This design was run with a modified .lib file in place of the original IHP SG13G2 PDK's. Gate delays, capacitances and power were changed (see the excerpt below), so these are not the results of the original IHP SG13G2. The PDK's .lef, .gds and wire RC files are unchanged.

[config.mk]
export PLATFORM = ihp-sg13g2
export DESIGN_NAME = router_fsm
export DESIGN_NICKNAME = d
export VERILOG_FILES = /design/src/rtl/router_fsm_pkg.sv /design/src/rtl/router_fsm.sv
export SDC_FILE = /design/constraint.sdc
export NUM_CORES = 1
export LEC_CHECK = 0
export BUFFER_PORTS_ARGS = -buffer_cell sg13g2_buf_4
export CORE_AREA = 22 22 85 88
export CTS_BUF_LIST = sg13g2_buf_16
export DETAILED_ROUTE_END_ITERATION = 10
export DIE_AREA = 0 0 107 110
export GPL_TIMING_DRIVEN = 0
export HOLD_SLACK_MARGIN = 0.1
export LIB_FILES = /design/modified/sg13g2_stdcell_typ_1p20V_25C.lib
export RECOVER_POWER = 100
export SYNTH_ARGS = -nofsm -noshare
export SYNTH_HDL_FRONTEND = slang
export SYNTH_SLANG_ARGS = --single-unit
[constraint.sdc]
create_clock -name clock -period 3.2 [get_ports clock]
set_input_delay 0 -clock clock [delete_from_list [all_inputs] [get_ports clock]]
set_output_delay 0 -clock clock [all_outputs]
set_load 0.1 [all_outputs]
[src/rtl/router_fsm_pkg.sv]
// Shared definitions for the 1x3 router packet controller.
// Holds the controller state encoding and the address-field constants
// used by router_fsm and by anything that decodes its state.
package router_fsm_pkg;

  localparam int ADDR_W = 2;
  localparam int NUM_PORTS = 3;
  localparam logic [ADDR_W-1:0] ADDR_INVALID = 2'd3;

  // All eight 3-bit codes are assigned, so every value the register can
  // hold decodes to a named state.
  typedef enum logic [2:0] {
    DECODE_ADDRESS     = 3'd0,
    LOAD_FIRST_DATA    = 3'd1,
    LOAD_DATA          = 3'd2,
    LOAD_PARITY        = 3'd3,
    FIFO_FULL_STATE    = 3'd4,
    LOAD_AFTER_FULL    = 3'd5,
    WAIT_TILL_EMPTY    = 3'd6,
    CHECK_PARITY_ERROR = 3'd7
  } state_t;

  // True when the header address selects one of the real output ports.
  function automatic logic addr_is_valid(input logic [ADDR_W-1:0] a);
    return (a != ADDR_INVALID);
  endfunction

endpackage

[src/rtl/router_fsm.sv]
// Purpose: packet-level controller for the 1x3 router; decodes the header
//   address and sequences router_reg through header/payload/parity phases.
// Latency: header accepted -> first payload write 1 cycle; pkt_valid fall ->
//   rst_int_reg 2 cycles. Backpressure: busy holds the source byte whenever
//   the controller is not in DECODE_ADDRESS or LOAD_DATA.
//
// Ports:
//   clock, resetn                 rising-edge clock, async active-low reset
//   pkt_valid, data_in[1:0]       source byte valid and header address field
//   parity_done, low_pkt_valid    status from router_reg
//   fifo_full                     selected-FIFO full, from router_sync
//   fifo_empty_0/1/2              per-FIFO empty
//   soft_reset_0/1/2              per-FIFO timeout reset, from router_sync
//   detect_add .. full_state      one-hot state indications (Moore)
//   write_enb_reg, rst_int_reg    datapath controls (Moore)
//   busy                          stall request to the source
//   addr[1:0]                     latched destination address
module router_fsm
  import router_fsm_pkg::*;
(
  input  logic              clock,
  input  logic              resetn,
  input  logic              pkt_valid,
  input  logic [ADDR_W-1:0] data_in,
  input  logic              parity_done,
  input  logic              low_pkt_valid,
  input  logic              fifo_full,
  input  logic              fifo_empty_0,
  input  logic              fifo_empty_1,
  input  logic              fifo_empty_2,
  input  logic              soft_reset_0,
  input  logic              soft_reset_1,
  input  logic              soft_reset_2,
  output logic              detect_add,
  output logic              lfd_state,
  output logic              ld_state,
  output logic              laf_state,
  output logic              full_state,
  output logic              write_enb_reg,
  output logic              rst_int_reg,
  output logic              busy,
  output logic [ADDR_W-1:0] addr
);

  state_t            state;
  state_t            state_nxt;
  logic [ADDR_W-1:0] sel;
  logic              empty_sel;
  logic              srst_sel;
  logic              hdr_ok;

  // While decoding, the incoming header picks the port; afterwards the
  // latched address does, so a soft reset on another port is ignored.
  always_comb begin
    sel = (state == DECODE_ADDRESS) ? data_in : addr;
  end

  always_comb begin
    empty_sel = 1'b0;
    srst_sel  = 1'b0;
    case (sel)
      2'd0: begin
        empty_sel = fifo_empty_0;
        srst_sel  = soft_reset_0;
      end
      2'd1: begin
        empty_sel = fifo_empty_1;
        srst_sel  = soft_reset_1;
      end
      2'd2: begin
        empty_sel = fifo_empty_2;
        srst_sel  = soft_reset_2;
      end
      default: begin
        empty_sel = 1'b0;
        srst_sel  = 1'b0;
      end
    endcase
  end

  always_comb begin
    hdr_ok = pkt_valid & addr_is_valid(data_in);
  end

  always_ff @(posedge clock or negedge resetn) begin
    if (!resetn) begin
      state <= DECODE_ADDRESS;
    end else begin
      state <= state_nxt;
    end
  end

  always_ff @(posedge clock or negedge resetn) begin
    if (!resetn) begin
      addr <= '0;
    end else if ((state == DECODE_ADDRESS) && hdr_ok) begin
      addr <= data_in;
    end
  end

  always_comb begin
    state_nxt = state;
    // A timeout on the active port abandons the packet from any phase.
    if ((state != DECODE_ADDRESS) && srst_sel) begin
      state_nxt = DECODE_ADDRESS;
    end else begin
      case (state)
        DECODE_ADDRESS: begin
          if (hdr_ok) begin
            state_nxt = empty_sel ? LOAD_FIRST_DATA : WAIT_TILL_EMPTY;
          end
        end
        WAIT_TILL_EMPTY: begin
          if (empty_sel) begin
            state_nxt = LOAD_FIRST_DATA;
          end
        end
        LOAD_FIRST_DATA: begin
          state_nxt = LOAD_DATA;
        end
        LOAD_DATA: begin
          // Full wins over pkt_valid falling; the parity byte is then
          // recovered through low_pkt_valid in LOAD_AFTER_FULL.
          if (fifo_full) begin
            state_nxt = FIFO_FULL_STATE;
          end else if (!pkt_valid) begin
            state_nxt = LOAD_PARITY;
          end
        end
        FIFO_FULL_STATE: begin
          if (!fifo_full) begin
            state_nxt = LOAD_AFTER_FULL;
          end
        end
        LOAD_AFTER_FULL: begin
          if (parity_done) begin
            state_nxt = DECODE_ADDRESS;
          end else if (low_pkt_valid) begin
            state_nxt = LOAD_PARITY;
          end else begin
            state_nxt = LOAD_DATA;
          end
        end
        LOAD_PARITY: begin
          state_nxt = CHECK_PARITY_ERROR;
        end
        CHECK_PARITY_ERROR: begin
          state_nxt = fifo_full ? FIFO_FULL_STATE : DECODE_ADDRESS;
        end
        default: begin
          state_nxt = DECODE_ADDRESS;
        end
      endcase
    end
  end

  // Moore outputs, decoded purely from the state register.
  always_comb begin
    detect_add    = (state == DECODE_ADDRESS);
    lfd_state     = (state == LOAD_FIRST_DATA);
    ld_state      = (state == LOAD_DATA);
    laf_state     = (state == LOAD_AFTER_FULL);
    full_state    = (state == FIFO_FULL_STATE);
    write_enb_reg = (state == LOAD_DATA) || (state == LOAD_PARITY) ||
                    (state == LOAD_AFTER_FULL);
    rst_int_reg   = (state == CHECK_PARITY_ERROR);
    busy          = !((state == DECODE_ADDRESS) || (state == LOAD_DATA));
  end

endmodule

[ihp-sg13g2_excerpts/config.mk]
# Some lines of ihp-sg13g2/config.mk
# A value set with ?= is a default, which the design's own settings replace.
export DONT_USE_CELLS += \
sg13g2_lgcp_1 \
sg13g2_sighold \
sg13g2_slgcp_1 \
sg13g2_dfrbp_2
export IO_PLACER_V ?= Metal2
export IO_PLACER_H ?= Metal3
export CORE_MARGIN ?= 17.5
export PLACE_DENSITY ?= 0.65
export MIN_ROUTING_LAYER    ?= Metal2
export MAX_ROUTING_LAYER    ?= Metal5
[ihp-sg13g2_excerpts/tech.lef]
# Some lines of ihp-sg13g2/lef/sg13g2_tech.lef
LAYER Metal1
  TYPE ROUTING ;
  DIRECTION HORIZONTAL ;
  PITCH 0.42 ;
  WIDTH 0.16 ;
END Metal1
LAYER Metal2
  TYPE ROUTING ;
  DIRECTION VERTICAL ;
  PITCH 0.48 ;
  WIDTH 0.20 ;
END Metal2
LAYER Metal3
  TYPE ROUTING ;
  DIRECTION HORIZONTAL ;
  PITCH 0.42 ;
  WIDTH 0.20 ;
END Metal3
LAYER Metal4
  TYPE ROUTING ;
  DIRECTION VERTICAL ;
  PITCH 0.48 ;
  WIDTH 0.20 ;
END Metal4
LAYER Metal5
  TYPE ROUTING ;
  DIRECTION HORIZONTAL ;
  PITCH 0.42 ;
  WIDTH 0.20 ;
END Metal5
# Some lines of ihp-sg13g2/lef/sg13g2_stdcell.lef
SITE CoreSite
  CLASS CORE ;
  SIZE 0.48 BY 3.78 ;
END CoreSite
[ihp-sg13g2_excerpts/setRC.tcl]
# Some lines of ihp-sg13g2/setRC.tcl
# kohm/um and pF/um, for estimates until the routed wires are extracted.
set_layer_rc -layer Metal2 -resistance 2.53519E-03 -capacitance 1.69121E-04
set_layer_rc -layer Metal3 -resistance 1.54329E-03 -capacitance 1.82832E-04
set_layer_rc -layer Metal4 -resistance 6.31424E-04 -capacitance 1.66454E-04
set_layer_rc -layer Metal5 -resistance 6.84051E-04 -capacitance 8.57431E-05
set_wire_rc -signal -resistance 2.07259E-03 -capacitance 1.73072E-04
set_wire_rc -clock -resistance 2.48603E-03 -capacitance 1.44812E-04
[ihp-sg13g2_excerpts/modified/cells.lib]
/* modified .lib: these are not the original PDK's values */
/* An excerpt, not the whole library; the values are the modified ones that the flow read. Cells:
   for some kinds of gate, the type with the most total area after synthesis of the first run. It
   also covers part of the worst setup path after synthesis of the first run. Some of that path's
   arcs have their delay table, with only the index points near the path's slews and loads. Of an
   arc's conditions, only those that set its delay on the path are kept. Further tables are
   examples, with their first few index points only. Everything else is left out. */
/* /design/modified/sg13g2_stdcell_typ_1p20V_25C.lib (modified) */
library (sg13g2_stdcell_typ_1p20V_25C) {
  delay_model : table_lookup;
  capacitive_load_unit (1,pf);
  leakage_power_unit : "1pW";
  time_unit : "1ns";
  voltage_unit : "1V";
  input_threshold_pct_fall : 50;
  input_threshold_pct_rise : 50;
  nom_voltage : 1.2;
  output_threshold_pct_fall : 50;
  output_threshold_pct_rise : 50;
  slew_lower_threshold_pct_fall : 20;
  slew_lower_threshold_pct_rise : 20;
  slew_upper_threshold_pct_fall : 80;
  slew_upper_threshold_pct_rise : 80;
  power_lut_template (POWER_7x7ds1) {
    variable_1 : input_transition_time;
    variable_2 : total_output_net_capacitance;
  }
  lu_table_template (TIMING_DELAY_7x7ds1) {
    variable_1 : input_net_transition;
    variable_2 : total_output_net_capacitance;
  }
  power_lut_template (passive_POWER_7x1ds1) {
    variable_1 : input_transition_time;
  }
  cell (sg13g2_a221oi_1) {
    area : 14.5152;
    cell_leakage_power : 101.028;
    pin (Y) {
      direction : "output";
      function : "!((A1*A2)+(B1*B2)+C1)";
      max_capacitance : 0.3;
      timing () {
        related_pin : "A2";
        timing_sense : negative_unate;
        timing_type : combinational;
        when : "(A1 * B1 * !B2 * !C1)";
        cell_rise (TIMING_DELAY_7x7ds1) {
          index_1 ("0.0186, 0.0966, 0.174");
          index_2 ("0.001, 0.0234");
          values ( \
            "0.123366, 0.33101", \
            "0.154844, 0.363795", \
            "0.176228, 0.388151" \
          );
        }
      }
    }
    pin (A1) {
      direction : "input";
      capacitance : 0.00281822;
    }
    pin (A2) {
      direction : "input";
      capacitance : 0.00285235;
    }
    pin (B1) {
      direction : "input";
      capacitance : 0.0027783;
    }
    pin (B2) {
      direction : "input";
      capacitance : 0.00286956;
    }
    pin (C1) {
      direction : "input";
      capacitance : 0.0027131;
    }
  }
  cell (sg13g2_and2_1) {
    area : 9.072;
    cell_leakage_power : 155.499;
    pin (X) {
      direction : "output";
      function : "(A*B)";
      max_capacitance : 0.3;
      timing () {
        related_pin : "A";
        timing_sense : positive_unate;
        timing_type : combinational;
        cell_rise (TIMING_DELAY_7x7ds1) {
          index_1 ("0.0186, 0.0966, 0.174");
          index_2 ("0.001, 0.0234");
          values ( \
            "0.0643086, 0.13103", \
            "0.0955326, 0.163198", \
            "0.116023, 0.184489" \
          );
        }
      }
    }
    pin (A) {
      direction : "input";
      capacitance : 0.00289852;
    }
    pin (B) {
      direction : "input";
      capacitance : 0.00289118;
    }
  }
  cell (sg13g2_buf_1) {
    area : 7.2576;
    cell_leakage_power : 63.9839;
    pin (X) {
      direction : "output";
      function : "A";
      max_capacitance : 0.3;
      timing () {
        related_pin : "A";
        timing_sense : positive_unate;
        timing_type : combinational;
        cell_rise (TIMING_DELAY_7x7ds1) {
          index_1 ("0.0186, 0.0966");
          index_2 ("0.001, 0.0234");
          values ( \
            "0.0611321, 0.141837", \
            "0.102058, 0.18355" \
          );
        }
      }
    }
    pin (A) {
      direction : "input";
      capacitance : 0.00248973;
    }
  }
  cell (sg13g2_dfrbpq_1) {
    area : 48.9888;
    cell_leakage_power : 387.992;
    pin (Q) {
      direction : "output";
      function : "IQ";
      max_capacitance : 0.3;
      timing () {
        related_pin : "CLK";
        timing_sense : non_unate;
        timing_type : rising_edge;
        cell_fall (TIMING_DELAY_7x7ds1) {
          index_1 ("0.0186, 0.0966");
          index_2 ("0.001, 0.0234");
          values ( \
            "0.171256, 0.232121", \
            "0.213002, 0.274007" \
          );
        }
      }
    }
    pin (CLK) {
      direction : "input";
      capacitance : 0.00293586;
      internal_power () {
        rise_power (passive_POWER_7x1ds1) {
          index_1 ("0.0186, 0.0966");
          values ( \
            "0.00651761, 0.00628969" \
          );
        }
      }
    }
    pin (D) {
      direction : "input";
      capacitance : 0.0015048;
    }
    pin (RESET_B) {
      direction : "input";
      capacitance : 0.00539186;
    }
    ff (IQ,IQN) {
      clear : "RESET_B'";
      clocked_on : "CLK";
      next_state : "D";
    }
  }
  cell (sg13g2_inv_1) {
    area : 5.4432;
    cell_leakage_power : 69.9336;
    pin (Y) {
      direction : "output";
      function : "!(A)";
      max_capacitance : 0.3;
      timing () {
        related_pin : "A";
        timing_sense : negative_unate;
        timing_type : combinational;
        cell_rise (TIMING_DELAY_7x7ds1) {
          index_1 ("0.0186, 0.0966, 0.174");
          index_2 ("0.001, 0.0234, 0.039");
          values ( \
            "0.0180969, 0.0747093, 0.112761", \
            "0.0350534, 0.112094, 0.151661", \
            "0.0435242, 0.141706, 0.185889" \
          );
        }
      }
    }
    pin (A) {
      direction : "input";
      capacitance : 0.00283878;
    }
  }
  cell (sg13g2_mux2_1) {
    area : 18.144;
    cell_leakage_power : 199.535;
    pin (X) {
      direction : "output";
      function : "(!S*A0)+(S*A1)";
      max_capacitance : 0.3;
      timing () {
        related_pin : "S";
        timing_sense : negative_unate;
        timing_type : combinational;
        when : "(A0 * !A1)";
        cell_fall (TIMING_DELAY_7x7ds1) {
          index_1 ("0.0966, 0.174, 0.3294, 0.6408");
          index_2 ("0.001, 0.0234");
          values ( \
            "0.154793, 0.214197", \
            "0.173939, 0.233238", \
            "0.201404, 0.260787", \
            "0.241575, 0.30098" \
          );
        }
      }
      internal_power () {
        related_pin : "S";
        rise_power (POWER_7x7ds1) {
          index_1 ("0.0186, 0.0966, 0.174");
          index_2 ("0.001, 0.0234, 0.039");
          values ( \
            "0.00662604, 0.00690388, 0.00692396", \
            "0.00655936, 0.00682311, 0.00686574", \
            "0.00653659, 0.00674865, 0.00679362" \
          );
        }
      }
    }
    pin (A0) {
      direction : "input";
      capacitance : 0.0035313;
    }
    pin (A1) {
      direction : "input";
      capacitance : 0.00366345;
    }
    pin (S) {
      direction : "input";
      capacitance : 0.00641389;
    }
  }
  cell (sg13g2_nand2_1) {
    area : 7.2576;
    cell_leakage_power : 51.1847;
    pin (Y) {
      direction : "output";
      function : "!(A*B)";
      max_capacitance : 0.3;
    }
    pin (A) {
      direction : "input";
      capacitance : 0.00288593;
    }
    pin (B) {
      direction : "input";
      capacitance : 0.00297812;
    }
  }
  cell (sg13g2_nand3_1) {
    area : 9.072;
    pin (Y) {
      direction : "output";
      function : "!(A*B*C)";
      max_capacitance : 0.3;
      timing () {
        related_pin : "B";
        timing_sense : negative_unate;
        timing_type : combinational;
        cell_fall (TIMING_DELAY_7x7ds1) {
          index_1 ("0.0186, 0.0966, 0.174");
          index_2 ("0.001, 0.0234, 0.039");
          values ( \
            "0.0426518, 0.150914, 0.225315", \
            "0.0634407, 0.178452, 0.253228", \
            "0.0771495, 0.203689, 0.27977" \
          );
        }
      }
    }
    pin (A) {
      direction : "input";
      capacitance : 0.00287977;
    }
    pin (B) {
      direction : "input";
      capacitance : 0.00300949;
    }
    pin (C) {
      direction : "input";
      capacitance : 0.00297917;
    }
  }
  cell (sg13g2_nor2_1) {
    area : 7.2576;
    cell_leakage_power : 66.3388;
    pin (Y) {
      direction : "output";
      function : "!(A+B)";
      max_capacitance : 0.3;
      internal_power () {
        related_pin : "B";
        rise_power (POWER_7x7ds1) {
          index_1 ("0.0186, 0.0966");
          index_2 ("0.001, 0.0234");
          values ( \
            "0.00109499, 0.00129979", \
            "0.00105409, 0.00117563" \
          );
        }
      }
    }
    pin (A) {
      direction : "input";
      capacitance : 0.00334475;
    }
    pin (B) {
      direction : "input";
      capacitance : 0.00321097;
    }
  }
  cell (sg13g2_nor3_2) {
    area : 16.3296;
    pin (Y) {
      direction : "output";
      function : "!(A+B+C)";
      max_capacitance : 0.6;
      timing () {
        related_pin : "A";
        timing_sense : negative_unate;
        timing_type : combinational;
        cell_rise (TIMING_DELAY_7x7ds1) {
          index_1 ("0.0186, 0.0966");
          index_2 ("0.078, 0.1296, 0.216");
          values ( \
            "0.448894, 0.695888, 1.10943", \
            "0.479256, 0.727019, 1.14114" \
          );
        }
      }
    }
    pin (A) {
      direction : "input";
      capacitance : 0.00633566;
    }
    pin (B) {
      direction : "input";
      capacitance : 0.00632698;
    }
    pin (C) {
      direction : "input";
      capacitance : 0.00612904;
    }
  }
  cell (sg13g2_o21ai_1) {
    area : 9.072;
    cell_leakage_power : 68.3856;
    pin (Y) {
      direction : "output";
      function : "!((A1+A2)*B1)";
      max_capacitance : 0.3;
      timing () {
        related_pin : "A1";
        timing_sense : negative_unate;
        timing_type : combinational;
        cell_rise (TIMING_DELAY_7x7ds1) {
          index_1 ("0.0186, 0.0966");
          index_2 ("0.001, 0.0234");
          values ( \
            "0.0815466, 0.272825", \
            "0.116325, 0.312359" \
          );
        }
      }
    }
    pin (A1) {
      direction : "input";
      capacitance : 0.00445045;
    }
    pin (A2) {
      direction : "input";
      capacitance : 0.00440959;
    }
    pin (B1) {
      direction : "input";
      capacitance : 0.00423671;
    }
  }
  cell (sg13g2_or2_1) {
    area : 9.072;
    cell_leakage_power : 137.874;
    pin (X) {
      direction : "output";
      function : "(A+B)";
      max_capacitance : 0.3;
      timing () {
        related_pin : "A";
        timing_sense : positive_unate;
        timing_type : combinational;
        cell_rise (TIMING_DELAY_7x7ds1) {
          index_1 ("0.0186, 0.0966");
          index_2 ("0.001, 0.0234, 0.039");
          values ( \
            "0.043966, 0.095426, 0.129304", \
            "0.0729537, 0.124822, 0.158741" \
          );
        }
      }
    }
    pin (A) {
      direction : "input";
      capacitance : 0.00293781;
    }
    pin (B) {
      direction : "input";
      capacitance : 0.00273357;
    }
  }
}
The following results are with the modified .lib, not the original.
* The excerpt's cells in the synthesized netlist of the first run
Cells by type:
- dfrbpq_1 | number 5, area of all instances 244.9 um^2
- mux2_1 | number 5, area of all instances 90.7 um^2
- nor2_1 | number 9, area of all instances 65.3 um^2
- nand2_1 | number 7, area of all instances 50.8 um^2
- o21ai_1 | number 5, area of all instances 45.4 um^2
- a221oi_1 | number 3, area of all instances 43.5 um^2
- nand3_1 | number 4, area of all instances 36.3 um^2
- inv_1 | number 5, area of all instances 27.2 um^2
- and2_1 | number 2, area of all instances 18.1 um^2
- nor3_2 | number 1, area of all instances 16.3 um^2
- buf_1 | number 2, area of all instances 14.5 um^2
- or2_1 | number 1, area of all instances 9.1 um^2
- types not in the excerpt (8) | number 21, area of all instances 201.3 um^2
- total | number 70, area of all instances 863.6 um^2

* Worst setup path after synthesis of the first run, arc by arc
OpenSTA, ideal clock, no wires.
Start of the path: kind flip-flop to flip-flop, clock arrival at the launching flip-flop 0.0000 ns
Arc by arc:
- dfrbpq_1 | arc CLK->Q, transitions rise->fall, input slew 0.0000 ns, fanout 5, load capacitance 0.0173 pF, cell delay 0.2056 ns, arrival at the output 0.2056 ns
- nor3_2 | arc A->Y, transitions fall->rise, input slew 0.0680 ns, fanout 6, load capacitance 0.1142 pF, cell delay 0.6420 ns, arrival at the output 0.8476 ns
- nand2b_1 | arc A_N->Y, transitions rise->rise, input slew 0.7961 ns, fanout 1, load capacitance 0.0031 pF, cell delay 0.1578 ns, arrival at the output 1.0054 ns
- nand3_1 | arc B->Y, transitions rise->fall, input slew 0.0705 ns, fanout 1, load capacitance 0.0028 pF, cell delay 0.0656 ns, arrival at the output 1.0709 ns
- a221oi_1 | arc A2->Y, transitions fall->rise, input slew 0.0431 ns, fanout 3, load capacitance 0.0119 pF, cell delay 0.2347 ns, arrival at the output 1.3057 ns
- mux2_1 | arc S->X, transitions rise->fall, input slew 0.2252 ns, fanout 1, load capacitance 0.0015 pF, cell delay 0.1844 ns, arrival at the output 1.4900 ns
End of the path: arrival 1.4900 ns, required time 3.0658 ns, setup slack 1.5758 ns

The following results are with the modified .lib, not the original.
==> impl_metrics.prom, run 1 <==
# TYPE chip_impl_metric gauge
chip_impl_metric{name="post_synth_xor_area_fraction",unit="%"} 0
chip_impl_metric{name="r2r_setup_slack",unit="ps"} 1820
chip_impl_metric{name="critical-path-max-stage-delay",unit="ps"} 420
chip_impl_metric{name="grt_overflow",unit=""} 0
chip_impl_metric{name="vias_per_cell",unit=""} 5.126
chip_impl_metric{name="hold_ws",unit="ps"} 124.8
chip_impl_metric{name="groute.usage.overall",unit="%"} 2.812
chip_impl_metric{name="postRouteAntennaNets",unit=""} 0
chip_impl_metric{name="postRouteWirelength",unit="um"} 2216
chip_impl_metric{name="final_min_period",unit="ps"} 1416
chip_impl_info{name="run_status",value="finished clean"} 1
chip_impl_metric{name="initial_utilization",unit="%"} 21.37
chip_impl_metric{name="routed-via-count",unit=""} 528
chip_impl_metric{name="well_tap_count",unit=""} 0
chip_impl_metric{name="maxCapViolCount",unit=""} 0
chip_impl_info{name="flip_flop_cell_with_the_highest_count_after_synthesis",value="sg13g2_dfrbpq_1"} 1
chip_impl_metric{name="required",unit="ps"} 3200
chip_impl_metric{name="clock_sink_count",unit=""} 5
chip_impl_metric{name="path_clk_slew",unit="ps"} 20
chip_impl_metric{name="grt_start_max_net_pins",unit=""} 9
chip_impl_metric{name="post_synth_and_or_nand_nor_area_fraction",unit="%"} 36.77
chip_impl_metric{name="nFillCells",unit=""} 282
chip_impl_info{name="tritoncts",value="done"} 1
chip_impl_info{name="globalRoute.busiestLayer",value="Metal2"} 1
chip_impl_metric{name="first_pass_grt_wire_length",unit="um"} 3628
chip_impl_metric{name="slew_violations",unit=""} 0
chip_impl_metric{name="die-width",unit="um"} 107
chip_impl_metric{name="setup_tns",unit="ps"} 0
chip_impl_metric{name="placementRows",unit=""} 17
chip_impl_info{name="endpoint_kind",value="primary output"} 1
chip_impl_metric{name="synth_compound_area_share",unit="%"} 18.48
chip_impl_metric{name="num-nets-final",unit=""} 118
chip_impl_metric{name="drt-initial-drc-count",unit=""} 34
chip_impl_info{name="main_combinational_cell_family_by_area_after_synthesis",value="simple AND/OR/NAND/NOR gates"} 1
chip_impl_metric{name="drv_fanout",unit=""} 0
chip_impl_metric{name="synth-warning-count",unit=""} 1
chip_impl_info{name="worstPathCellList",value="buf_1 -> buf_1 -> nor2b_1 -> and2_1 -> nand2b_1 -> buf_1"} 1
chip_impl_metric{name="port_buffers",unit=""} 23
chip_impl_metric{name="post_synth_mux_area_share",unit="%"} 10.51
chip_impl_metric{name="area_growth_syn_to_layout",unit="%"} 53.15
chip_impl_metric{name="metal2_capacity_usage_during_global_routing",unit="%"} 7.435
chip_impl_metric{name="metal3_length",unit="um"} 922
chip_impl_info{name="clock-root-buffer",value="sg13g2_buf_16"} 1
chip_impl_metric{name="slew_headroom",unit="%"} 78.90
chip_impl_metric{name="data_arrival_time_of_the_worst_path",unit="ps"} 1420
chip_impl_metric{name="grt_antenna_before_repair",unit=""} 0
chip_impl_metric{name="routed_length_on_metal4",unit="um"} 18
chip_impl_metric{name="post_cts_resized",unit=""} 0
chip_impl_metric{name="post_route_cells_drive_above_1_share",unit="%"} 15.53
chip_impl_metric{name="dr.pass1.iters",unit=""} 4
chip_impl_metric{name="postSynthNetCount",unit=""} 84
chip_impl_metric{name="globalRoutemetal3Util",unit="%"} 4.172
chip_impl_metric{name="placedInstanceArea",unit="sq mm"} 0.001219
chip_impl_metric{name="layout_cell_area_excl_fill",unit="sq mm"} 0.001323
chip_impl_metric{name="wl_per_cell",unit="um"} 21.51
chip_impl_info{name="crit_path_frequent_cell",value="sg13g2_buf_1"} 1
chip_impl_info{name="grt_setup_unrepaired",value="no"} 1
chip_impl_metric{name="timing.clock.skew",unit="ps"} 0.1995
chip_impl_metric{name="drt_drc_violations_left",unit=""} 0
chip_impl_metric{name="max_clock_freq",unit="GHz"} 0.7060
chip_impl_metric{name="antenna_cells",unit=""} 0
chip_impl_metric{name="boundaryPins",unit=""} 24
chip_impl_metric{name="grt.metal4_usage",unit="%"} 0
chip_impl_metric{name="cts-buffers-inserted",unit=""} 3
chip_impl_metric{name="metal2_length",unit="um"} 1276
chip_impl_metric{name="vdd_ir_drop_max",unit="mV"} 1.210
chip_impl_metric{name="grt_pass1_vias",unit=""} 580
chip_impl_info{name="holdCritPathClass",value="input port to flop"} 1
chip_impl_metric{name="ys_seq_elements",unit=""} 5
chip_impl_info{name="startpoint_type_of_the_worst_setup_path",value="flop"} 1
chip_impl_metric{name="chipHeight",unit="um"} 110
chip_impl_info{name="criticalPathCategory",value="flop to primary output"} 1
chip_impl_metric{name="syn_inst",unit=""} 70
chip_impl_metric{name="syn_area_cell",unit="sq um"} 12.34
chip_impl_metric{name="final_hold_viol_count",unit=""} 0
chip_impl_metric{name="die_area",unit="sq mm"} 0.01177
chip_impl_metric{name="worst_tran_pin_value",unit="ps"} 529.0
chip_impl_metric{name="timing.critical_path.fanout_max",unit=""} 8
chip_impl_metric{name="final.period_utilization",unit="%"} 44.26
chip_impl_metric{name="pwr_density_cell",unit="mW/mm^2"} 424.9
chip_impl_metric{name="synth.cell_area",unit="sq um"} 863.7
chip_impl_metric{name="place.detailed.hpwl",unit="um"} 1910
chip_impl_info{name="worst_path_max_delay_cell",value="sg13g2_buf_1"} 1
chip_impl_metric{name="htree_num_levels",unit=""} 1
chip_impl_metric{name="synth_seq_area_share",unit="%"} 28.36
chip_impl_metric{name="netlist-cell-type-count",unit=""} 20
chip_impl_metric{name="leakage",unit="nW"} 180.4
chip_impl_metric{name="gp_congestion",unit=""} 0.5181
chip_impl_metric{name="cts-root-to-sink-buffers",unit=""} 2
chip_impl_metric{name="timing.final.setup_violations",unit=""} 0
chip_impl_metric{name="core_area",unit="sq mm"} 0.004041
chip_impl_metric{name="clkLatencyLatePin",unit="ps"} 150
metal layers:
metal,share of wire [%],vias to the layer above
Metal1,-,307
Metal2,58,217
Metal3,42,4
Metal4,0.81,0
Metal5,0,-
critical path, delay by kind of cell (launching register included):
kind	cells	cell delay (ps)
flip-flops	1	200
buffers and inverters	3	740
AND/OR/NAND/NOR	3	340
Yosys cell counts (2+ instances only):
library cell,count,share of area [%]
sg13g2_o21ai_1,5,5.3
sg13g2_mux2_1,5,11
sg13g2_a221oi_1,3,5.0
sg13g2_dfrbpq_1,5,28
sg13g2_nor2b_1,7,7.4
sg13g2_inv_1,5,3.2
sg13g2_nand2_1,7,5.9
sg13g2_buf_1,2,1.7
sg13g2_and2_1,2,2.1
sg13g2_nand3_1,4,4.2
sg13g2_a22oi_1,2,2.5
sg13g2_a21oi_1,4,4.2
sg13g2_nor2_1,9,7.6
sg13g2_nand2b_1,4,4.2
metrics by stage:
stage               util, %  power [W]  std cells  setup WS, ps
finish                32.73  0.0005621        103          1784
global route          32.73  0.0005982        103          1680
CTS                   34.89  0.0005961        103          1862
detailed placement    30.18  0.0004635         96          1872
global placement      29.64  0.0004559         93          1956
floorplan                 -  0.0003719         70          1576
flip-flops by register name, indices dropped and copies added (netlist names):
| name | count |
|---|---|
| state | 3 |
| addr | 2 |
report_power, final:
group	internal [W]	switching, W	total [W]
sequential	0.0000728	0.0000218	0.0000947
clock	0.0000970	0.0000298	0.000127
combinational	0.0000719	0.000269	0.000340
total	0.000242	0.000320	0.000562
cell type report:
| type | instances | area (sq um) | share of cell area, % |
|---|---|---|---|
| multi-input combinational | 57 | 560.7 | 42.39 |
| timing repair buffer | 29 | 324.8 | 24.55 |
| sequential | 5 | 244.9 | 18.52 |
| clock buffer | 3 | 136.1 | 10.29 |
| inverter | 5 | 27.22 | 2.058 |
| buffer | 3 | 23.59 | 1.783 |
| clock inverter | 1 | 5.443 | 0.4115 |
worst paths after layout:
check,to,from,depth (start not counted)
worst min register to register,addr[0],addr[0],2
worst min-delay path,addr[0],pkt_valid,3
worst max-delay path,write_enb_reg,state[0],6
worst max register to register,state[2],state[2],5
min in group asynchronous,state[2],resetn,2
max in group asynchronous,addr[1],resetn,2
cells by family (layout without fill, tap and decap cells):
group / count (synthesis) / after routing
buffers and inverters: 8 / 41
AND/OR/NAND/NOR: 37 / 37
multiplexers: 5 / 5
AO/OA/AOI/OAI: 15 / 15
flip-flops: 5 / 5
layout by cell type (no fill, tap or decap):
cell	netlist	final
sg13g2_nor2_1	9	9
sg13g2_nand2_1	7	7
sg13g2_a21o_1	1	1
sg13g2_a21oi_1	4	4
sg13g2_and2_1	2	2
sg13g2_nand3_1	4	4
sg13g2_mux2_1	5	5
sg13g2_inv_1	5	6
sg13g2_nor2b_1	7	7
sg13g2_or2_1	1	1
sg13g2_o21ai_1	5	5
sg13g2_nor3_1	1	2
sg13g2_buf_2	1	1
sg13g2_a22oi_1	2	2
sg13g2_buf_16	0	3
sg13g2_buf_1	2	16
sg13g2_dlygate4sd3_1	0	3
sg13g2_nand2b_1	4	4
sg13g2_nand3b_1	1	1
sg13g2_buf_4	0	12
sg13g2_dfrbpq_1	5	5
sg13g2_a221oi_1	3	3
what timing repair did:
action / in CTS / in global routing
setup buffers: 0 / 0
hold endpoints to repair: 7 / 0
hold buffers: 3 / 0
endpoints found under the setup margin: 0 / 0
No activity file was read; power rests on OpenSTA's default activity.
==> run 2, diff against run 1 <==
==> constraint.sdc (replaced) <==
create_clock -name clock -period 1.36 [get_ports clock]
set_input_delay 0 -clock clock [delete_from_list [all_inputs] [get_ports clock]]
set_output_delay 0 -clock clock [all_outputs]
set_load 0.1 [all_outputs]
The following results are with the modified .lib, not the original.
==> run 2 against run 1 <==
Effect of this change: combinational power up 140%; register-to-register slack worse by 1700 ps; sequential share of layout area down 0.34 points; non-clock buffer count unchanged; critical path depth down 1; worst setup slack worse by 1700 ps; critical endpoint is now state[2].
==> impl_metrics.prom, run 2 (synthesis gave the netlist of run 1 again) <==
# TYPE chip_impl_metric gauge
chip_impl_metric{name="area_growth_syn_to_layout",unit="%"} 57.14
chip_impl_metric{name="timing.clock.skew",unit="ps"} 0.09191
chip_impl_metric{name="port_buffers",unit=""} 23
chip_impl_metric{name="well_tap_count",unit=""} 0
chip_impl_metric{name="layout_setup_ws",unit="ps"} 116.0
chip_impl_metric{name="vdd_ir_drop_max",unit="mV"} 3.432
chip_impl_metric{name="p_clk_share",unit="%"} 22.1
chip_impl_info{name="r2r-end",value="state[2]"} 1
chip_impl_metric{name="grt_overflow",unit=""} 0
chip_impl_metric{name="die_area",unit="sq mm"} 0.01177
chip_impl_metric{name="num-nets-final",unit=""} 118
chip_impl_metric{name="clock_sink_count",unit=""} 5
chip_impl_metric{name="required",unit="ps"} 1380
chip_impl_metric{name="worst_tran_pin_value",unit="ps"} 518.4
chip_impl_metric{name="grt_pass1_vias",unit=""} 561
chip_impl_metric{name="htree_num_levels",unit=""} 1
chip_impl_metric{name="wl_per_cell",unit="um"} 21.67
chip_impl_metric{name="comb_power_share",unit="%"} 61.2
chip_impl_metric{name="drt-initial-drc-count",unit=""} 48
chip_impl_metric{name="cts-root-to-sink-buffers",unit=""} 2
chip_impl_metric{name="pwr-share-seq",unit="%"} 16.8
chip_impl_metric{name="first_pass_grt_wire_length",unit="um"} 3614
chip_impl_metric{name="routed_length_on_metal4",unit="um"} 42
chip_impl_metric{name="r2r.worst_path.cells",unit=""} 5
chip_impl_metric{name="clkLatencyLatePin",unit="ps"} 150
chip_impl_metric{name="postRouteAntennaNets",unit=""} 0
chip_impl_metric{name="pwr_density_cell",unit="mW/mm^2"} 997.5
chip_impl_metric{name="vias_per_cell",unit=""} 5.252
chip_impl_metric{name="nFillCells",unit=""} 281
chip_impl_metric{name="r2r_setup_slack",unit="ps"} 120
chip_impl_info{name="tritoncts",value="done"} 1
chip_impl_metric{name="dr.pass1.iters",unit=""} 4
chip_impl_metric{name="switching_share",unit="%"} 56.50
chip_impl_metric{name="setup_tns",unit="ps"} 0
chip_impl_metric{name="maxCapViolCount",unit=""} 0
chip_impl_metric{name="max_clock_freq",unit="GHz"} 0.8038
chip_impl_metric{name="totalPowerFinal",unit="W"} 0.001354
chip_impl_metric{name="largest_register_ffs",unit=""} 3
chip_impl_info{name="rr_startpoint",value="state[2]"} 1
chip_impl_info{name="holdCritPathClass",value="input port to flop"} 1
chip_impl_metric{name="power.net_switching",unit="W"} 0.0007649
chip_impl_metric{name="drv_fanout",unit=""} 0
chip_impl_metric{name="data_arrival_time_of_the_worst_path",unit="ps"} 1260
chip_impl_metric{name="dp_slack",unit="ps"} 60.72
chip_impl_metric{name="postRouteWirelength",unit="um"} 2232
chip_impl_info{name="criticalPathCategory",value="flop to flop"} 1
chip_impl_metric{name="slew_violations",unit=""} 0
chip_impl_metric{name="routed-via-count",unit=""} 541
chip_impl_metric{name="chipHeight",unit="um"} 110
chip_impl_metric{name="timing.final.setup_violations",unit=""} 0
chip_impl_metric{name="initial_utilization",unit="%"} 21.37
chip_impl_metric{name="final.period_utilization",unit="%"} 91.47
chip_impl_metric{name="die-width",unit="um"} 107
chip_impl_info{name="reg_top3",value="state: 3 flops, addr: 2 flops"} 1
chip_impl_metric{name="groute.usage.overall",unit="%"} 2.812
chip_impl_metric{name="antenna_cells",unit=""} 0
chip_impl_info{name="startpoint_type_of_the_worst_setup_path",value="flop"} 1
chip_impl_metric{name="p_int",unit="W"} 0.0005887
chip_impl_metric{name="grt_antenna_before_repair",unit=""} 0
chip_impl_metric{name="placedInstanceArea",unit="sq mm"} 0.001225
chip_impl_metric{name="post_route_cells_drive_above_1_share",unit="%"} 29.13
chip_impl_metric{name="metal3_length",unit="um"} 990
chip_impl_metric{name="core_area",unit="sq mm"} 0.004041
chip_impl_info{name="layout_commonest_cell",value="sg13g2_buf_4"} 1
chip_impl_metric{name="cts_setup_buffers",unit=""} 0
chip_impl_metric{name="final_min_period",unit="ps"} 1244
chip_impl_metric{name="grt_start_max_net_pins",unit=""} 9
chip_impl_metric{name="slew_headroom",unit="%"} 79.32
chip_impl_info{name="grt_setup_unrepaired",value="no"} 1
chip_impl_info{name="setup.worst_path.end",value="state[2]"} 1
chip_impl_metric{name="layout_cell_area_excl_fill",unit="sq mm"} 0.001357
chip_impl_info{name="run_status",value="finished clean"} 1
chip_impl_metric{name="placementRows",unit=""} 17
chip_impl_info{name="endpoint_kind",value="flop"} 1
chip_impl_metric{name="path_clk_slew",unit="ps"} 20
chip_impl_metric{name="cts-buffers-inserted",unit=""} 3
chip_impl_metric{name="drt_drc_violations_left",unit=""} 0
chip_impl_metric{name="leakage",unit="nW"} 178.2
chip_impl_info{name="clock-root-buffer",value="sg13g2_buf_16"} 1
chip_impl_metric{name="gp_congestion",unit=""} 0.5191
chip_impl_info{name="startpoint",value="state[2]"} 1
chip_impl_metric{name="timing.critical_path.fanout_max",unit=""} 8
chip_impl_info{name="final_cell_mix",value="sg13g2_buf_4, sg13g2_buf_2, sg13g2_nor2b_1, sg13g2_nor2_1, sg13g2_nand2_1"} 1
chip_impl_metric{name="final_hold_viol_count",unit=""} 0
chip_impl_metric{name="metal2_length",unit="um"} 1198
chip_impl_metric{name="boundaryPins",unit=""} 24
chip_impl_info{name="largest_register",value="state"} 1
chip_impl_metric{name="finalCoreUtilization",unit="%"} 33.59
chip_impl_metric{name="place.detailed.hpwl",unit="um"} 1908
==> run 2: area by class of cell <==
| type | instances | area, sq um | area share [%] |
|---|---|---|---|
| multi-input cells | 57 | 575.2 | 42.38 |
| plain buffers | 3 | 23.59 | 1.738 |
| repair buffers | 29 | 342.9 | 25.27 |
| inverters | 5 | 27.22 | 2.005 |
| flip-flops and latches | 5 | 246.8 | 18.18 |
| clock buffers | 3 | 136.1 | 10.03 |
| clock inverters | 1 | 5.443 | 0.4011 |
==> run 2: what timing repair did <==
item	in CTS	in global routing
setup endpoints to repair	0	3
resized for setup	0	4
hold buffers	3	0
endpoints found under the hold margin	7	0
==> run 2: critical path, stage by stage (launching register included) <==
cell             delay [ps]
sg13g2_dfrbpq_2         240
sg13g2_buf_1            130
sg13g2_buf_2            160
sg13g2_a221oi_1         110
sg13g2_a221oi_1         280
sg13g2_mux2_1           190
==> run 2: worst min-delay path by stage <==
stage | slack, ps | startpoint | end | cells after the start
2_1_floorplan | 110 | resetn | addr[0] | 0
3_3_place_gp | 220 | data_in[1] | addr[1] | 2
3_5_place_dp | 230 | data_in[1] | addr[1] | 2
4_1_cts | 120 | pkt_valid | state[1] | 3
5_1_grt | 150 | pkt_valid | state[1] | 3
6_report | 120 | pkt_valid | state[1] | 3
==> run 2: power groups by stage <==
stage,Sequential (W),Combinational (W),Clock (W)
6_report,0.000227,0.000828,0.000299
2_1_floorplan,0.000310,0.000570,0
5_1_grt,0.000236,0.000891,0.000311
4_1_cts,0.000229,0.000874,0.000303
3_5_place_dp,0.000229,0.000867,0
3_3_place_gp,0.000228,0.000848,0
==> run 2: layer usage <==
layer	vias up	share of wire (%)	track usage [%]
Metal1	308	-	-
Metal2	220	54	7.230
Metal3	13	44	4.331
Metal4	0	1.9	0
Metal5	-	0	0
==> run 2: through the flow <==
stage	hold slack, ps	cells
after detailed placement	226.3	96
after CTS	120.5	103
after global routing	151.1	103
final	124.4	103
after global placement	224.2	93
after floorplan	107.7	70
==> run 3, diff against run 2 <==
==> constraint.sdc (replaced) <==
create_clock -name clock -period 1.07 [get_ports clock]
set_input_delay 0 -clock clock [delete_from_list [all_inputs] [get_ports clock]]
set_output_delay 0 -clock clock [all_outputs]
set_load 0.1 [all_outputs]
The following results are with the modified .lib, not the original.
==> run 3 against run 2 <==
Effect of this change: the run now ends with setup timing unresolved; cell area increased by 16%; combinational power up 53%; clock power grew 27%; total power rose by 43%; clock skew is essentially flat; via count up 1.1%; first-iteration DRC count is 25% lower; non-clock buffer count up 7; worst setup slack got worse by 140 ps.
==> impl_metrics.prom, run 3 (synthesis gave the netlist of run 1 again) <==
# TYPE chip_impl_metric gauge
chip_impl_info{name="run_status",value="complete, but fails checks"} 1
chip_impl_info{name="violations",value="setup timing"} 1
chip_impl_info{name="setup.worst_path.end",value="state[2]"} 1
chip_impl_metric{name="max_clock_freq",unit="GHz"} 0.9122
chip_impl_metric{name="grt_overflow",unit=""} 0
chip_impl_metric{name="metal2_length",unit="um"} 1318
chip_impl_metric{name="metal3_length",unit="um"} 971
chip_impl_metric{name="path_depth",unit=""} 6
chip_impl_metric{name="switching_share",unit="%"} 52.82
chip_impl_metric{name="r2r_setup_slack",unit="ps"} -30
chip_impl_metric{name="clkLatencyLatePin",unit="ps"} 150
chip_impl_metric{name="largest_register_ffs",unit=""} 3
chip_impl_metric{name="p_clk_share",unit="%"} 19.6
chip_impl_metric{name="die-width",unit="um"} 107
chip_impl_info{name="rr_startpoint",value="state[0]"} 1
chip_impl_metric{name="data_arrival_time_of_the_worst_path",unit="ps"} 1110
chip_impl_metric{name="layout_setup_ws",unit="ps"} -26.23
chip_impl_metric{name="drv_fanout",unit=""} 0
chip_impl_metric{name="htree_num_levels",unit=""} 1
chip_impl_info{name="clock-root-buffer",value="sg13g2_buf_16"} 1
chip_impl_metric{name="slew_headroom",unit="%"} 79.28
chip_impl_info{name="final_cell_mix",value="sg13g2_buf_4, sg13g2_buf_1, sg13g2_nand2_1"} 1
chip_impl_metric{name="grt_pass1_vias",unit=""} 622
chip_impl_metric{name="num-nets-final",unit=""} 125
chip_impl_metric{name="cts-buffers-inserted",unit=""} 3
chip_impl_metric{name="placed_cells_incl_taps",unit=""} 96
chip_impl_metric{name="area_growth_syn_to_layout",unit="%"} 82.56
chip_impl_metric{name="nFillCells",unit=""} 271
chip_impl_metric{name="power.net_switching",unit="W"} 0.001024
chip_impl_metric{name="first_pass_grt_wire_length",unit="um"} 3859
chip_impl_metric{name="cp.buffers_inverters",unit=""} 2
chip_impl_metric{name="register_area",unit="sq um"} 250.4
chip_impl_info{name="cp_top_family",value="compound AO/OA/AOI/OAI gates"} 1
chip_impl_info{name="holdCritPathClass",value="input port to flop"} 1
chip_impl_metric{name="wl_per_cell",unit="um"} 20.85
chip_impl_metric{name="pwr-share-seq",unit="%"} 15.1
chip_impl_metric{name="comb_power_share",unit="%"} 65.3
chip_impl_metric{name="grt_start_max_net_pins",unit=""} 9
chip_impl_info{name="layout_commonest_cell",value="sg13g2_buf_4"} 1
chip_impl_metric{name="boundaryPins",unit=""} 24
chip_impl_info{name="largest_register",value="state"} 1
chip_impl_info{name="grt_setup_unrepaired",value="yes"} 1
chip_impl_metric{name="final_hold_viol_count",unit=""} 0
chip_impl_info{name="startpoint_type_of_the_worst_setup_path",value="flop"} 1
chip_impl_metric{name="placementRows",unit=""} 17
chip_impl_info{name="r2r-end",value="state[2]"} 1
chip_impl_metric{name="vias_per_cell",unit=""} 4.973
chip_impl_metric{name="path_clk_slew",unit="ps"} 20
chip_impl_metric{name="critical-path-max-stage-delay",unit="ps"} 260
chip_impl_info{name="criticalPathCategory",value="flop to flop"} 1
chip_impl_metric{name="vdd_ir_drop_max",unit="mV"} 9.156
chip_impl_metric{name="core_area",unit="sq mm"} 0.004041
chip_impl_metric{name="well_tap_count",unit=""} 0
chip_impl_metric{name="die_area",unit="sq mm"} 0.01177
chip_impl_metric{name="initial_utilization",unit="%"} 21.37
chip_impl_metric{name="routed-via-count",unit=""} 547
chip_impl_metric{name="post_route_cells_drive_above_1_share",unit="%"} 36.36
chip_impl_metric{name="gp_congestion",unit=""} 0.5210
chip_impl_metric{name="r2r.worst_path.cells",unit=""} 6
chip_impl_info{name="worst_path_max_delay_cell",value="sg13g2_a221oi_1"} 1
chip_impl_metric{name="final-instance-count-excl-fill",unit=""} 110
chip_impl_metric{name="pwr_density_cell",unit="mW/mm^2"} 1229
chip_impl_metric{name="final_min_period",unit="ps"} 1096
chip_impl_info{name="worstPathCellList",value="buf_8 -> buf_16 -> nand3b_1 -> nor2b_1 -> a221oi_1 -> mux2_1"} 1
chip_impl_metric{name="required",unit="ps"} 1090
chip_impl_metric{name="dr.pass1.iters",unit=""} 4
chip_impl_metric{name="leakage",unit="nW"} 166.6
chip_impl_info{name="tritoncts",value="done"} 1
chip_impl_metric{name="final.period_utilization",unit="%"} 102.5
chip_impl_info{name="endpoint_kind",value="flop"} 1
chip_impl_info{name="reg_top3",value="state: 3 flops, addr: 2 flops"} 1
chip_impl_metric{name="timing.final.setup_violations",unit=""} 2
chip_impl_metric{name="chipHeight",unit="um"} 110
chip_impl_metric{name="setup_tns",unit="ps"} -52.10
chip_impl_metric{name="postRouteWirelength",unit="um"} 2294
chip_impl_metric{name="timing.clock.skew",unit="ps"} 0.05175
chip_impl_metric{name="p_int",unit="W"} 0.0009143
chip_impl_metric{name="place.detailed.hpwl",unit="um"} 1895
chip_impl_metric{name="clock_sink_count",unit=""} 5
chip_impl_metric{name="hold_ws",unit="ps"} 130.0
chip_impl_metric{name="port_buffers",unit=""} 23
chip_impl_metric{name="grt_antenna_before_repair",unit=""} 0
chip_impl_metric{name="cts-root-to-sink-buffers",unit=""} 2
chip_impl_info{name="startpoint",value="state[0]"} 1
chip_impl_metric{name="drt_drc_violations_left",unit=""} 0
chip_impl_metric{name="routed_length_on_metal4",unit="um"} 5
chip_impl_metric{name="drt-initial-drc-count",unit=""} 36
chip_impl_metric{name="multi_input_comb_area",unit="sq um"} 586.1
chip_impl_metric{name="maxCapViolCount",unit=""} 0
chip_impl_metric{name="finalCoreUtilization",unit="%"} 39.02
chip_impl_metric{name="groute.usage.overall",unit="%"} 3.019
chip_impl_metric{name="postRouteAntennaNets",unit=""} 0
chip_impl_metric{name="worst_tran_pin_value",unit="ps"} 519.5
chip_impl_metric{name="slew_violations",unit=""} 0
chip_impl_metric{name="timing.critical_path.fanout_max",unit=""} 8
chip_impl_metric{name="antenna_cells",unit=""} 0
[run 3: changes by cell type in the layout (fill, tap and decap cells not counted), moves of 2 or more]
cell / before / now
sg13g2_buf_4: 12 / 19
sg13g2_dfrbpq_2: 1 / 3
sg13g2_dfrbpq_1: 4 / 2
sg13g2_buf_1: 6 / 9
sg13g2_buf_8: 0 / 5
sg13g2_buf_2: 11 / 2
[run 3: what timing repair did]
item,CTS,global route
pin swaps,3,2
setup buffers,8,0
hold buffers,3,0
setup endpoints to repair,10,7
endpoints found under the hold margin,7,0
resized for setup,15,2
[run 3: worst register-to-register path: cells and delay by family, from the launching register on]
| kind | cells | stage delay, ps |
|---|---|---|
| AOI/OAI and AO/OA | 1 | 260 |
| DFF | 1 | 220 |
| buffers and inverters | 2 | 190 |
| muxes | 1 | 190 |
| and+or+nand+nor | 2 | 110 |
[run 3: per-layer routing]
metal / vias to the layer above / part of all wire [%] / global-route usage (%)
Metal4: 0 / 0.22 / 0
Metal1: 321 / - / -
Metal2: 224 / 57 / 7.598
Metal5: - / 0 / 0
Metal3: 2 / 42 / 4.777
[run 3: power groups by stage]
stage	clock [W]	sequential, W	combinational, W
after floorplan	0	0.000394	0.000736
after global placement	0	0.000290	0.00109
after detailed placement	0	0.000292	0.00111
after CTS	0.000385	0.000296	0.00131
after global routing	0.000395	0.000304	0.00136
final	0.000379	0.000293	0.00127
[run 3: cell type report]
type                       instances  area share, %
sequential                         5          15.88
inverter                           5          1.726
timing repair buffer              36          31.76
multi-input combinational         57          37.17
clock buffer                       3          8.631
buffer                             3          4.488
clock inverter                     1         0.3452
[run 3: stage by stage]
stage / instance area, sq um / total power [W] / worst slack, ps
after CTS: 1611 / 0.001992 / -40.66
final: 1577 / 0.001938 / -26.23
after floorplan: 881.8 / 0.001130 / -513.7
after detailed placement: 1237 / 0.001406 / -247.3
after global placement: 1216 / 0.001381 / -144.1
after global routing: 1577 / 0.002057 / -89.77
[run 3: how the worst min path moves through the flow]
stage                from       end  slack, ps  cells past startpoint
6_report        pkt_valid  state[1]        130                      3
3_5_place_dp   data_in[1]   addr[1]        220                      2
3_3_place_gp   data_in[1]   addr[1]        220                      2
2_1_floorplan      resetn   addr[0]        110                      0
5_1_grt         pkt_valid   addr[0]        150                      3
4_1_cts         pkt_valid  state[1]        130                      3
